--- src/rtl/port_xfer_ctrl_if.sv ---
// Request/response handshake plus pad-side signals of the bidirectional port engine.
// The master side is the requesting FSM and pad model; the slave side is port_xfer_ctrl.
interface port_xfer_ctrl_if #(
  parameter int WIDTH = 8
) ();
  logic             req_valid;
  logic             req_ready;
  logic             req_write;
  logic [WIDTH-1:0] req_data;
  logic             rsp_valid;
  logic [WIDTH-1:0] rsp_data;
  logic [WIDTH-1:0] port_in;
  logic [WIDTH-1:0] port_out;
  logic             port_oe;
  logic             port_dir;
  logic             busy;

  modport master (
    output req_valid, req_write, req_data, port_in,
    input  req_ready, rsp_valid, rsp_data, port_out, port_oe, port_dir, busy
  );

  modport slave (
    input  req_valid, req_write, req_data, port_in,
    output req_ready, rsp_valid, rsp_data, port_out, port_oe, port_dir, busy
  );
endinterface

--- src/rtl/port_xfer_ctrl.sv ---
// Single-word transfer engine for a bidirectional pad bundle: sequences buffer
// direction and local output enable with a dead-time turnaround, and synchronises reads.
module port_xfer_ctrl #(
  parameter int WIDTH        = 8,
  parameter int SYNC_STAGES  = 2,
  parameter int TURN_CYCLES  = 2,
  parameter int HOLD_CYCLES  = 1,
  parameter int RELEASE_IDLE = 0
) (
  input  logic           clk,
  input  logic           reset,
  port_xfer_ctrl_if.slave bus
);

  localparam int MAX_A   = (TURN_CYCLES > HOLD_CYCLES) ? TURN_CYCLES : HOLD_CYCLES;
  localparam int MAX_B   = (MAX_A > SYNC_STAGES + 1) ? MAX_A : SYNC_STAGES + 1;
  localparam int MAX_CNT = (MAX_B > RELEASE_IDLE) ? MAX_B : RELEASE_IDLE;
  localparam int CW      = $clog2(MAX_CNT + 1) + 1;
  localparam int REL_LAST = (RELEASE_IDLE == 0) ? 0 : RELEASE_IDLE - 1;

  typedef enum logic [2:0] {
    IDLE,
    TURN_OUT,
    DRIVE,
    TURN_IN,
    SAMPLE
  } state_e;

  state_e                             state_q, state_d;
  logic [CW-1:0]                      cnt_q, cnt_d;
  logic [CW-1:0]                      idle_cnt_q, idle_cnt_d;
  logic                               release_q, release_d;
  logic [WIDTH-1:0]                   data_q, data_d;
  logic                               port_dir_q, port_dir_d;
  logic                               port_oe_q, port_oe_d;
  logic [WIDTH-1:0]                   port_out_q, port_out_d;
  logic                               rsp_valid_q, rsp_valid_d;
  logic [WIDTH-1:0]                   rsp_data_q, rsp_data_d;
  logic [SYNC_STAGES-1:0][WIDTH-1:0]  sync_q, sync_d;
  logic                               accept;

  assign accept = bus.req_valid && (state_q == IDLE);

  always_comb begin
    state_d     = state_q;
    cnt_d       = cnt_q;
    idle_cnt_d  = '0;
    release_d   = release_q;
    data_d      = data_q;
    port_dir_d  = port_dir_q;
    port_oe_d   = port_oe_q;
    port_out_d  = port_out_q;
    rsp_valid_d = 1'b0;
    rsp_data_d  = rsp_data_q;
    sync_d      = {sync_q[SYNC_STAGES-2:0], bus.port_in};

    unique case (state_q)
      IDLE: begin
        if (accept) begin
          cnt_d  = '0;
          data_d = bus.req_data;
          if (bus.req_write) begin
            if (port_dir_q) begin
              state_d    = DRIVE;
              port_out_d = bus.req_data;
              port_oe_d  = 1'b1;
            end else begin
              state_d    = TURN_OUT;
              port_dir_d = 1'b1;
            end
          end else if (port_dir_q) begin
            state_d   = TURN_IN;
            port_oe_d = 1'b0;
            release_d = 1'b0;
          end else begin
            state_d = SAMPLE;
          end
        end else if ((RELEASE_IDLE != 0) && port_dir_q) begin
          // An accept on the terminal idle cycle takes the branch above instead.
          if (idle_cnt_q == CW'(REL_LAST)) begin
            state_d   = TURN_IN;
            port_oe_d = 1'b0;
            release_d = 1'b1;
            cnt_d     = '0;
          end else begin
            idle_cnt_d = idle_cnt_q + CW'(1);
          end
        end
      end
      TURN_OUT: begin
        if (cnt_q == CW'(TURN_CYCLES - 1)) begin
          state_d    = DRIVE;
          port_out_d = data_q;
          port_oe_d  = 1'b1;
          cnt_d      = '0;
        end else begin
          cnt_d = cnt_q + CW'(1);
        end
      end
      DRIVE: begin
        if (cnt_q == CW'(HOLD_CYCLES - 1)) begin
          state_d = IDLE;
          cnt_d   = '0;
        end else begin
          cnt_d = cnt_q + CW'(1);
        end
      end
      TURN_IN: begin
        if (cnt_q == CW'(TURN_CYCLES - 1)) begin
          port_dir_d = 1'b0;
          cnt_d      = '0;
          release_d  = 1'b0;
          state_d    = release_q ? IDLE : SAMPLE;
        end else begin
          cnt_d = cnt_q + CW'(1);
        end
      end
      SAMPLE: begin
        if (cnt_q == CW'(SYNC_STAGES)) begin
          rsp_valid_d = 1'b1;
          rsp_data_d  = sync_q[SYNC_STAGES-1];
          state_d     = IDLE;
          cnt_d       = '0;
        end else begin
          cnt_d = cnt_q + CW'(1);
        end
      end
      default: begin
        state_d = IDLE;
        cnt_d   = '0;
      end
    endcase
  end

  always_ff @(posedge clk or posedge reset) begin
    if (reset) begin
      state_q     <= IDLE;
      cnt_q       <= '0;
      idle_cnt_q  <= '0;
      release_q   <= 1'b0;
      data_q      <= '0;
      port_dir_q  <= 1'b0;
      port_oe_q   <= 1'b0;
      port_out_q  <= '0;
      rsp_valid_q <= 1'b0;
      rsp_data_q  <= '0;
      sync_q      <= '0;
    end else begin
      state_q     <= state_d;
      cnt_q       <= cnt_d;
      idle_cnt_q  <= idle_cnt_d;
      release_q   <= release_d;
      data_q      <= data_d;
      port_dir_q  <= port_dir_d;
      port_oe_q   <= port_oe_d;
      port_out_q  <= port_out_d;
      rsp_valid_q <= rsp_valid_d;
      rsp_data_q  <= rsp_data_d;
      sync_q      <= sync_d;
    end
  end

  assign bus.req_ready = (state_q == IDLE);
  assign bus.busy      = (state_q != IDLE);
  assign bus.port_dir  = port_dir_q;
  assign bus.port_oe   = port_oe_q;
  assign bus.port_out  = port_out_q;
  assign bus.rsp_valid = rsp_valid_q;
  assign bus.rsp_data  = rsp_data_q;

  // The pads and the external buffer must never drive against each other.
  oe_implies_dir: assert property (@(posedge clk) disable iff (reset) port_oe_q |-> port_dir_q);

endmodule

--- src/flat_wrapper.sv ---
// flat-port wrapper written by rule: the top's interface ports become plain ports
module port_xfer_ctrl_flat 
#(
  parameter int WIDTH        = 8,
  parameter int SYNC_STAGES  = 2,
  parameter int TURN_CYCLES  = 2,
  parameter int HOLD_CYCLES  = 1,
  parameter int RELEASE_IDLE = 0
)
  (clk, reset, bus_req_valid, bus_req_write, bus_req_data, bus_port_in, bus_req_ready, bus_rsp_valid, bus_rsp_data, bus_port_out, bus_port_oe, bus_port_dir, bus_busy);
  port_xfer_ctrl_if #(.WIDTH(WIDTH)) bus_i ();
  input  logic clk;
  input  logic reset;
  input wire logic [$bits(bus_i.req_valid)-1:0] bus_req_valid;
  input wire logic [$bits(bus_i.req_write)-1:0] bus_req_write;
  input wire logic [$bits(bus_i.req_data)-1:0] bus_req_data;
  input wire logic [$bits(bus_i.port_in)-1:0] bus_port_in;
  output wire logic [$bits(bus_i.req_ready)-1:0] bus_req_ready;
  output wire logic [$bits(bus_i.rsp_valid)-1:0] bus_rsp_valid;
  output wire logic [$bits(bus_i.rsp_data)-1:0] bus_rsp_data;
  output wire logic [$bits(bus_i.port_out)-1:0] bus_port_out;
  output wire logic [$bits(bus_i.port_oe)-1:0] bus_port_oe;
  output wire logic [$bits(bus_i.port_dir)-1:0] bus_port_dir;
  output wire logic [$bits(bus_i.busy)-1:0] bus_busy;
  assign bus_i.req_valid = bus_req_valid;
  assign bus_i.req_write = bus_req_write;
  assign bus_i.req_data = bus_req_data;
  assign bus_i.port_in = bus_port_in;
  assign bus_req_ready = bus_i.req_ready;
  assign bus_rsp_valid = bus_i.rsp_valid;
  assign bus_rsp_data = bus_i.rsp_data;
  assign bus_port_out = bus_i.port_out;
  assign bus_port_oe = bus_i.port_oe;
  assign bus_port_dir = bus_i.port_dir;
  assign bus_busy = bus_i.busy;
  port_xfer_ctrl #(.WIDTH(WIDTH), .SYNC_STAGES(SYNC_STAGES), .TURN_CYCLES(TURN_CYCLES), .HOLD_CYCLES(HOLD_CYCLES), .RELEASE_IDLE(RELEASE_IDLE)) u_core (.clk(clk), .reset(reset), .bus(bus_i));
endmodule
--- config.mk ---
export PLATFORM = ihp-sg13g2
export DESIGN_NAME = port_xfer_ctrl_flat
export DESIGN_NICKNAME = d
export VERILOG_FILES = /design/src/rtl/port_xfer_ctrl_if.sv /design/src/rtl/port_xfer_ctrl.sv /design/src/flat_wrapper.sv
export SDC_FILE = /design/constraint.sdc
export NUM_CORES = 1
export LEC_CHECK = 0
export BUFFER_PORTS_ARGS = -buffer_cell sg13g2_buf_2
export CAP_MARGIN = 5
export CORE_MARGIN = 20
export CORE_UTILIZATION = 35
export DETAILED_ROUTE_END_ITERATION = 8
export GPL_TIMING_DRIVEN = 0
export PLACE_DENSITY = 0.63
export SLEW_MARGIN = 5
export SYNTH_ARGS = -nofsm -noshare
export SYNTH_HDL_FRONTEND = slang
export SYNTH_SLANG_ARGS = --single-unit
--- constraint.sdc ---
create_clock -name clk -period 1.8 [get_ports clk]
set_clock_uncertainty 0.15 [all_clocks]
set_input_delay 0.54 -clock clk [delete_from_list [all_inputs] [get_ports clk]]
set_output_delay 0.54 -clock clk [all_outputs]
set_load 0.02 [all_outputs]
==> results of run 1 <==
==> power breakdown <==
part,switching [uW],internal (uW)
clock,247,196
sequential,124,1920
combinational,474,527
total,845,2640
==> final timing paths <==
path | startpoint | end | slack [ps]
min in group asynchronous | reset | u_core.data_q[3] | 540
min | u_core.sync_d[12] | u_core.sync_q[12] | 50
max | u_core.state_q[0] | u_core.bus.port_out[3] | 240
max in group asynchronous | reset | u_core.bus.rsp_data[0] | 390
min reg2reg | u_core.sync_d[12] | u_core.sync_q[12] | 50
max reg2reg | u_core.state_q[0] | u_core.bus.port_out[3] | 240
==> cells by family after synthesis <==
family | count (synthesis) | synth area share [%]
AOI/OAI and AO/OA | 20 | 5.38
xor gates and xnor gates | 2 | 0.789
buffers and inverters | 11 | 3.06
DFF | 49 | 65.3
muxes | 33 | 16.3
and+or+nand+nor | 38 | 9.23
==> registers in the layout, summed over array words and instances (netlist names) <==
signal / cells
u_core.cnt_q: 3
u_core.bus.rsp_valid: 1
u_core.bus.port_dir: 1
u_core.bus.port_out: 8
u_core.bus.port_oe: 1
u_core.bus.rsp_data: 8
u_core.sync_q: 8
u_core.sync_d: 8
u_core.data_q: 8
u_core.state_q: 3
==> cell type report <==
| cell class | instances | area [um2] | area share [%] |
|---|---|---|---|
| sequential | 49 | 2400 | 55.6 |
| timing repair buffer | 55 | 472 | 10.9 |
| inverter | 5 | 27.2 | 0.630 |
| multi-input combinational | 93 | 1160 | 27.0 |
| clock buffer | 9 | 131 | 3.03 |
| clock inverter | 7 | 38.1 | 0.882 |
| buffer | 6 | 85.3 | 1.97 |
==> routing by layer <==
metal / up-vias / part of all wire [%]
Metal1: 705 / -
Metal5: - / 0
Metal3: 11 / 46
Metal2: 589 / 53
Metal4: 0 / 0.89
==> stage by stage <==
step	setup TNS, ps	power, uW
6_report	0	3480
5_1_grt	0	3650
4_1_cts	0	3520
3_5_place_dp	0	3070
3_3_place_gp	-16760	3040
2_1_floorplan	0	2750
==> cells in the final DEF, fill, tap and decap left out <==
cell	netlist	routed
dfrbpq_1	49	49
buf_2	1	41
mux2_1	33	33
buf_1	2	17
inv_1	5	12
o21ai_1	12	12
buf_4	1	10
nand2b_1	9	9
nor2_1	8	8
nand2_1	5	5
nor3_1	4	4
a21oi_1	4	4
and2_1	3	3
buf_8	2	2
a21oi_2	2	2
nor2b_1	2	2
xnor2_1	2	2
or2_1	1	1
or4_1	1	1
nor2_2	1	1
nor4_1	1	1
a22oi_1	1	1
nand3_1	1	1
and4_1	1	1
nand3b_1	1	1
a21o_1	1	1
==> critical path, delay by kind of cell, from the launching register on <==
kind / cells / cell delay (ps)
buf+inv: 3 / 480
compound gates: 2 / 170
flops: 1 / 230
mux: 1 / 210
simple gates: 1 / 200
==> flow_summary.json, run 1 <==
{
  "status": "finished clean",
  "busiest_layer": "Metal2",
  "htree_levels": 3,
  "pin_count": 41,
  "root_buffer": "buf_4",
  "syn2layout_area_growth_pct": 17.4,
  "cellLeakagePower_uw": 0.384,
  "clock.fmax_ghz": 0.640,
  "dp_slack_ps": 58.9,
  "syn_inst": 153,
  "synth-seq-cells": 49,
  "netlist_area_um2": 3680,
  "metal4_length_um": 53,
  "grt_pass1_wl_mm": 9.10,
  "end_kind": "register",
  "nNetsFinal": 239,
  "holdBufCountCts": 0,
  "fin_util_pct": 43.0,
  "hold_viol": 0,
  "cts.path.max_buffers": 2,
  "start_util_pct": 36.6,
  "core_um2": 10000,
  "vias": 1305,
  "setup_ws_ps": 237,
  "placementRows": 26,
  "via_per_inst": 5.83,
  "fp.dieW_um": 143,
  "crit_fanout": 8,
  "final_layout_size_suffix_gt1_share_pct": 25.0,
  "drv_slew": 0,
  "wl_metal3_mm": 2.76,
  "yosysSeqAreaShare_pct": 65.3,
  "place_congestion": 0.476,
  "worstSetupPathType": "register to register",
  "synth_fp_nets": 173,
  "die_h_um": 143,
  "cts_post_setup_buffers_inserted": 0,
  "grt.overflow.total": 0,
  "port_buffers": 40,
  "hold_depth": 0,
  "antenna_cells": 0,
  "max-vdd-ir-drop_mv": 3.70,
  "dp_hpwl_mm": 4.46,
  "finalWirelength_mm": 5.98,
  "max_cap_viol_count": 0,
  "crit_required_ps": 1770,
  "ant_nets": 0,
  "layout_min_cycle_time_ps": 1560,
  "path_clk_slew_ps": 50,
  "drcViolationCount": 0,
  "taps": 0,
  "use_metal2_pct": 10.4,
  "reg2reg_depth": 7,
  "drv_fanout": 0,
  "avgSynthCellArea_um2": 24.0,
  "synth_common_cells": "dfrbpq_1 (49), mux2_1 (33), o21ai_1 (12)",
  "yosysUniqueCellTypes": 26,
  "wl_metal2_mm": 3.16,
  "synth_area_leaders": "dfrbpq_1 (65%), mux2_1 (16%), o21ai_1 (3.0%), nand2b_1 (2.2%), nor2_1 (1.6%)",
  "first_iter_violations": 35,
  "cts_resized": 0,
  "final_cells": 224,
  "yosysTopAreaCellShare_pct": 65.3,
  "dp.cells": 208,
  "grt_use_metal4_pct": 0,
  "cp.arrival_ps": 1540,
  "slew_headroom_pct": 90.2,
  "start_kind": "register",
  "wl_per_cell_um": 26.7,
  "tightest_slew_ps": 246,
  "stdcell_area_um2": 4320,
  "grt_usage_pct": 4.22,
  "fillCellCount": 590,
  "synth_top_cell_by_area": "dfrbpq_1",
  "path_cells": "buf_8, buf_1, a21oi_2, or4_1, a21oi_2, buf_1, mux2_1",
  "hp-class": "register to register",
  "hold_slack_ps": 47.1,
  "finalSetupViolations": 0,
  "antenna_found_initial": 0,
  "fin_crit_sh_pct": 86.9,
  "grt_pass1_vias": 1415,
  "dieArea_um2": 20300,
  "synth_ff_type": "dfrbpq_1",
  "dpl_cell_area_um2": 4150,
  "grt_setup_unrepaired": "no",
  "worstSkewPairLatency_ps": 230,
  "ys_warn_count": 1,
  "power.density_nw_per_um2": 807,
  "critPathSlowestCell": "buf_1",
  "firstDrtPassIters": 4,
  "gr-usage-metal3_pct": 6.94,
  "numCtsBuffers": 9,
  "cts_tree": "done",
  "clock_sinks": 49,
  "yosysMostFrequentCell": "dfrbpq_1",
  "slowest_delay_ps": 240,
  "grt_max_degree": 9
}
Power figures use the tool's default switching activity.
==> inputs of run 2 (changes only) <==
- PLACE_DENSITY: 0.63 -> 0.61
- clock period: 1.8 -> 1.5 ns (I/O delays scaled with it)
==> run 2 against run 1 <==
Combinational power rose by 25%. Global-route usage up 0.19 points. Non-clock buffer count stayed put. Critical path depth is the same. Critical path type unchanged. Critical endpoint is now u_core.bus.port_out[4]. Largest cell class unchanged. Largest power group unchanged.
==> flow_summary.json, run 2 (synthesis results as in run 1) <==
{
  "crit_required_ps": 1460,
  "crit_fanout": 8,
  "layout_common_cells": "dfrbpq_1 (49), buf_2 (43), mux2_1 (33), buf_1 (14), o21ai_1 (12)",
  "syn2layout_area_growth_pct": 17.9,
  "grt_pass1_wl_mm": 9.46,
  "dp_hpwl_mm": 4.55,
  "grt_max_degree": 9,
  "wl_metal3_mm": 2.60,
  "dieArea_um2": 20300,
  "port_buffers": 40,
  "die_h_um": 143,
  "finalWirelength_mm": 6.13,
  "via_per_inst": 5.79,
  "total_power_uw": 4230,
  "vias": 1297,
  "drv_fanout": 0,
  "taps": 0,
  "end_kind": "register",
  "path_clk_slew_ps": 50,
  "hold_depth": 0,
  "max_cap_viol_count": 0,
  "htree_levels": 3,
  "clkPwrFrac_pct": 12.5,
  "power_frac_seq_pct": 57.9,
  "power.density_nw_per_um2": 975,
  "tightest_slew_ps": 245,
  "hp-start": "u_core.sync_d[10]",
  "worstSkewPairLatency_ps": 230,
  "dpl_cell_area_um2": 4140,
  "layout_min_cycle_time_ps": 1420,
  "stdcell_area_um2": 4340,
  "switching_power_uw": 1040,
  "root_buffer": "buf_4",
  "status": "finished clean",
  "nNetsFinal": 239,
  "cellLeakagePower_uw": 0.383,
  "switching_share_pct": 24.7,
  "first_iter_violations": 45,
  "final_layout_size_suffix_gt1_share_pct": 27.2,
  "firstDrtPassIters": 4,
  "start_util_pct": 36.6,
  "mostFrequentLayoutCell": "dfrbpq_1",
  "wl_per_cell_um": 27.4,
  "antenna_found_initial": 0,
  "drcViolationCount": 0,
  "max-vdd-ir-drop_mv": 4.87,
  "rrSetupSlack_ps": 80,
  "ant_nets": 0,
  "clock_sinks": 49,
  "p_comb_share_pct": 29.6,
  "r2r-end": "u_core.bus.port_out[4]",
  "cts_tree": "done",
  "fin_crit_sh_pct": 94.5,
  "grt.overflow.total": 0,
  "place_congestion": 0.483,
  "cp.arrival_ps": 1380,
  "fin_util_pct": 43.2,
  "fillCellCount": 594,
  "endpoint": "u_core.bus.port_out[4]",
  "pin_count": 41,
  "grt_setup_unrepaired": "no",
  "cts.path.max_buffers": 2,
  "drv_slew": 0,
  "placementRows": 26,
  "critPathLaunch": "u_core.state_q[0]",
  "numCtsBuffers": 9,
  "fp.dieW_um": 143,
  "reg2reg_depth": 7,
  "r2r-start": "u_core.state_q[0]",
  "worstSetupPathType": "register to register",
  "slew_headroom_pct": 90.2,
  "start_kind": "register",
  "seqCellArea_um2": 2400,
  "finalSetupViolations": 0,
  "core_um2": 10000,
  "intPower_uw": 3190,
  "antenna_cells": 0,
  "hp-class": "register to register",
  "multi_input_area_um2": 1170,
  "wl_metal2_mm": 3.46,
  "metal4_length_um": 75,
  "grt_usage_pct": 4.41,
  "grt_pass1_vias": 1424,
  "clock.fmax_ghz": 0.706,
  "hold_viol": 0
}
run 2: what timing repair did:
item	4_1_cts	5_1_grt
hold buffers	0	0
pin swaps	1	0
endpoints found under the hold margin	0	0
resized for setup	2	3
setup buffers	1	0
gates cloned	0	0
endpoints found under the setup margin	9	8
run 2: worst min-delay path by stage:
stage | end | slack [ps]
after CTS | u_core.sync_q[14] | 50
after global routing | u_core.sync_q[14] | 50
after global placement | u_core.sync_q[8] | 30
final | u_core.sync_q[10] | 50
after floorplan | u_core.sync_q[10] | 30
after detailed placement | u_core.sync_q[14] | 30
run 2: worst max-delay path: stages (launching register included):
cell and delay, ps:
dfrbpq_1 230, buf_8 100, buf_2 110, a21oi_2 50, or4_1 200, a21oi_2 120, buf_4 170, mux2_1 170
run 2: per-stage QoR:
step | hold slack (ps) | setup WS, ps | cells | setup TNS [ps]
after CTS | 48.4 | 20.0 | 224 | 0
after global routing | 51.5 | 11.1 | 224 | 0
final | 47.6 | 83.1 | 224 | 0
after floorplan | 33.6 | 156 | 153 | 0
after global placement | 34.6 | -68.5 | 193 | -540
after detailed placement | 34.2 | -167 | 207 | -1240
run 2: layout make-up:
class	instances	share of cell area (%)
Sequential cell	49	55.4
Multi-Input combinational cell	93	27.0
Timing Repair Buffer	55	11.1
Clock buffer	9	3.01
Buffer	6	1.97
Clock inverter	7	0.879
Inverter	5	0.669
run 2: power by group through the flow:
stage               combinational [uW]  clock, uW  sequential (uW)
floorplan                          736          0             2560
global placement                  1180          0             2470
detailed placement                1230          0             2480
CTS                               1260        546             2450
global route                      1360        594             2480
finish                            1250        528             2450
run 2: routing by layer:
metal	GRT usage [%]	up-vias	share of wire, %
Metal5	0	-	0
Metal4	0	0	1.2
Metal1	-	701	-
Metal2	11.8	583	56
Metal3	6.48	13	42
==> inputs of run 3 (changes only) <==
- clock period: 1.5 -> 1.69 ns (I/O delays scaled with it)
==> run 3 against run 2 <==
Sequential cell count did not move. Design area down 0.54%. Critical path type unchanged. First-iteration DRC count fell by 16%. Sequential power decreased by 11%. Critical path depth stayed put. Routed wire length shrank 0.90%. Sequential share of layout area is 0.30 points higher. Core utilization down 0.23 points. Highest routed layer unchanged. Cell count decreased by 0.45%. Critical endpoint unchanged. Combinational power is 14% lower. Largest power group unchanged.
==> flow_summary.json, run 3 (synthesis results as in run 1) <==
{
  "status": "finished clean",
  "end_kind": "register",
  "holdBufCountCts": 0,
  "grt_usage_pct": 4.38,
  "final_layout_size_suffix_gt1_share_pct": 25.6,
  "finalWirelength_mm": 6.08,
  "place_congestion": 0.483,
  "r2r-end": "u_core.bus.port_out[4]",
  "fp.dieW_um": 143,
  "critPathSlowestCell": "buf_1",
  "power.density_nw_per_um2": 864,
  "tightest_slew_ps": 246,
  "grt_pass1_vias": 1416,
  "total_power_uw": 3720,
  "drcViolationCount": 0,
  "crit_fanout": 8,
  "die_h_um": 143,
  "layout_min_cycle_time_ps": 1580,
  "firstDrtPassIters": 4,
  "ant_nets": 0,
  "cts.path.max_buffers": 2,
  "busiest_layer": "Metal2",
  "nNetsFinal": 238,
  "cts_resized": 0,
  "via_per_inst": 5.71,
  "dieArea_um2": 20300,
  "worstSkewPairLatency_ps": 230,
  "hp-start": "u_core.sync_d[10]",
  "dp_slack_ps": -34.0,
  "start_kind": "register",
  "reg2reg_depth": 7,
  "crit_required_ps": 1650,
  "dp_hpwl_mm": 4.55,
  "cts_post_setup_buffers_inserted": 0,
  "path_cells": "buf_8, buf_1, a21oi_2, or4_1, a21oi_2, buf_1, mux2_1",
  "taps": 0,
  "cts_tree": "done",
  "slew_headroom_pct": 90.2,
  "syn2layout_area_growth_pct": 17.3,
  "vias": 1274,
  "hold_depth": 0,
  "start_util_pct": 36.6,
  "final_cells": 223,
  "path_clk_slew_ps": 50,
  "fin_crit_sh_pct": 93.3,
  "drv_slew": 0,
  "hp-class": "register to register",
  "dpl_cell_area_um2": 4140,
  "dp.cells": 207,
  "grt_pass1_wl_mm": 9.37,
  "mostFrequentLayoutCell": "dfrbpq_1",
  "rrSetupSlack_ps": 110,
  "grt.overflow.total": 0,
  "layout_common_cells": "dfrbpq_1 (49), buf_2 (41), mux2_1 (33), buf_1 (16), o21ai_1 (12)",
  "clock_sinks": 49,
  "cellLeakagePower_uw": 0.384,
  "drv_fanout": 0,
  "placementRows": 26,
  "cp.arrival_ps": 1540,
  "clock.fmax_ghz": 0.634,
  "r2r-start": "u_core.state_q[0]",
  "antenna_found_initial": 0,
  "grt_use_metal4_pct": 0,
  "finalSetupViolations": 0,
  "first_iter_violations": 38,
  "use_metal2_pct": 11.7,
  "max-vdd-ir-drop_mv": 8.36,
  "hold_viol": 0,
  "setup_ws_ps": 113,
  "pin_count": 41,
  "stdcell_area_um2": 4310,
  "wl_per_cell_um": 27.3,
  "grt_setup_unrepaired": "no",
  "hold_end": "u_core.sync_q[10]",
  "htree_levels": 3,
  "root_buffer": "buf_4",
  "slowest_delay_ps": 250,
  "core_um2": 10000,
  "numCtsBuffers": 9,
  "port_buffers": 40,
  "worstSetupPathType": "register to register",
  "max_cap_viol_count": 0,
  "antenna_cells": 0,
  "gr-usage-metal3_pct": 6.43,
  "grt_max_degree": 9
}
run 3: worst max-delay path, delay by kind of cell, from the launching register on:
| family | cells | cell delay, ps |
|---|---|---|
| buffers and inverters | 3 | 500 |
| flip-flops | 1 | 230 |
| multiplexers | 1 | 220 |
| AND/OR/NAND/NOR | 1 | 200 |
| AO/OA/AOI/OAI | 2 | 160 |
run 3: worst max path at each step:
| stage | from | endpoint | depth (start not counted) |
|---|---|---|---|
| 2_1_floorplan | bus_req_valid | u_core.bus.port_out[0] | 4 |
| 3_5_place_dp | bus_req_valid | u_core.bus.port_out[7] | 6 |
| 3_3_place_gp | bus_req_valid | u_core.bus.port_out[5] | 5 |
| 6_report | u_core.state_q[0] | u_core.bus.port_out[4] | 7 |
| 5_1_grt | u_core.state_q[0] | bus_req_ready | 4 |
| 4_1_cts | u_core.state_q[0] | u_core.bus.port_out[4] | 7 |
run 3: routing by layer:
layer	vias to the layer above	wire, um
Metal1	699	-
Metal4	0	59
Metal2	565	3440
Metal5	-	0
Metal3	10	2580
run 3: metrics by stage:
step	hold WS [ps]	utilization (%)	setup TNS (ps)
2_1_floorplan	33.6	-	0
3_3_place_gp	34.6	40.2	0
3_5_place_dp	34.2	41.2	-226
4_1_cts	48.4	42.9	0
5_1_grt	51.5	42.9	0
6_report	47.6	42.9	0
run 3: area by class of cell:
class | count | area [um2]
Fill cell | 596 | 5740
Sequential cell | 49 | 2400
Multi-Input combinational cell | 93 | 1160
Timing Repair Buffer | 54 | 464
Clock buffer | 9 | 131
Buffer | 6 | 85.3
Clock inverter | 7 | 38.1
Inverter | 5 | 29.0
run 3: power by group:
group	switching, uW	total [uW]	internal (uW)
Clock	261	470	209
Combinational	521	1080	561
Sequential	133	2170	2040
Total	915	3720	2810
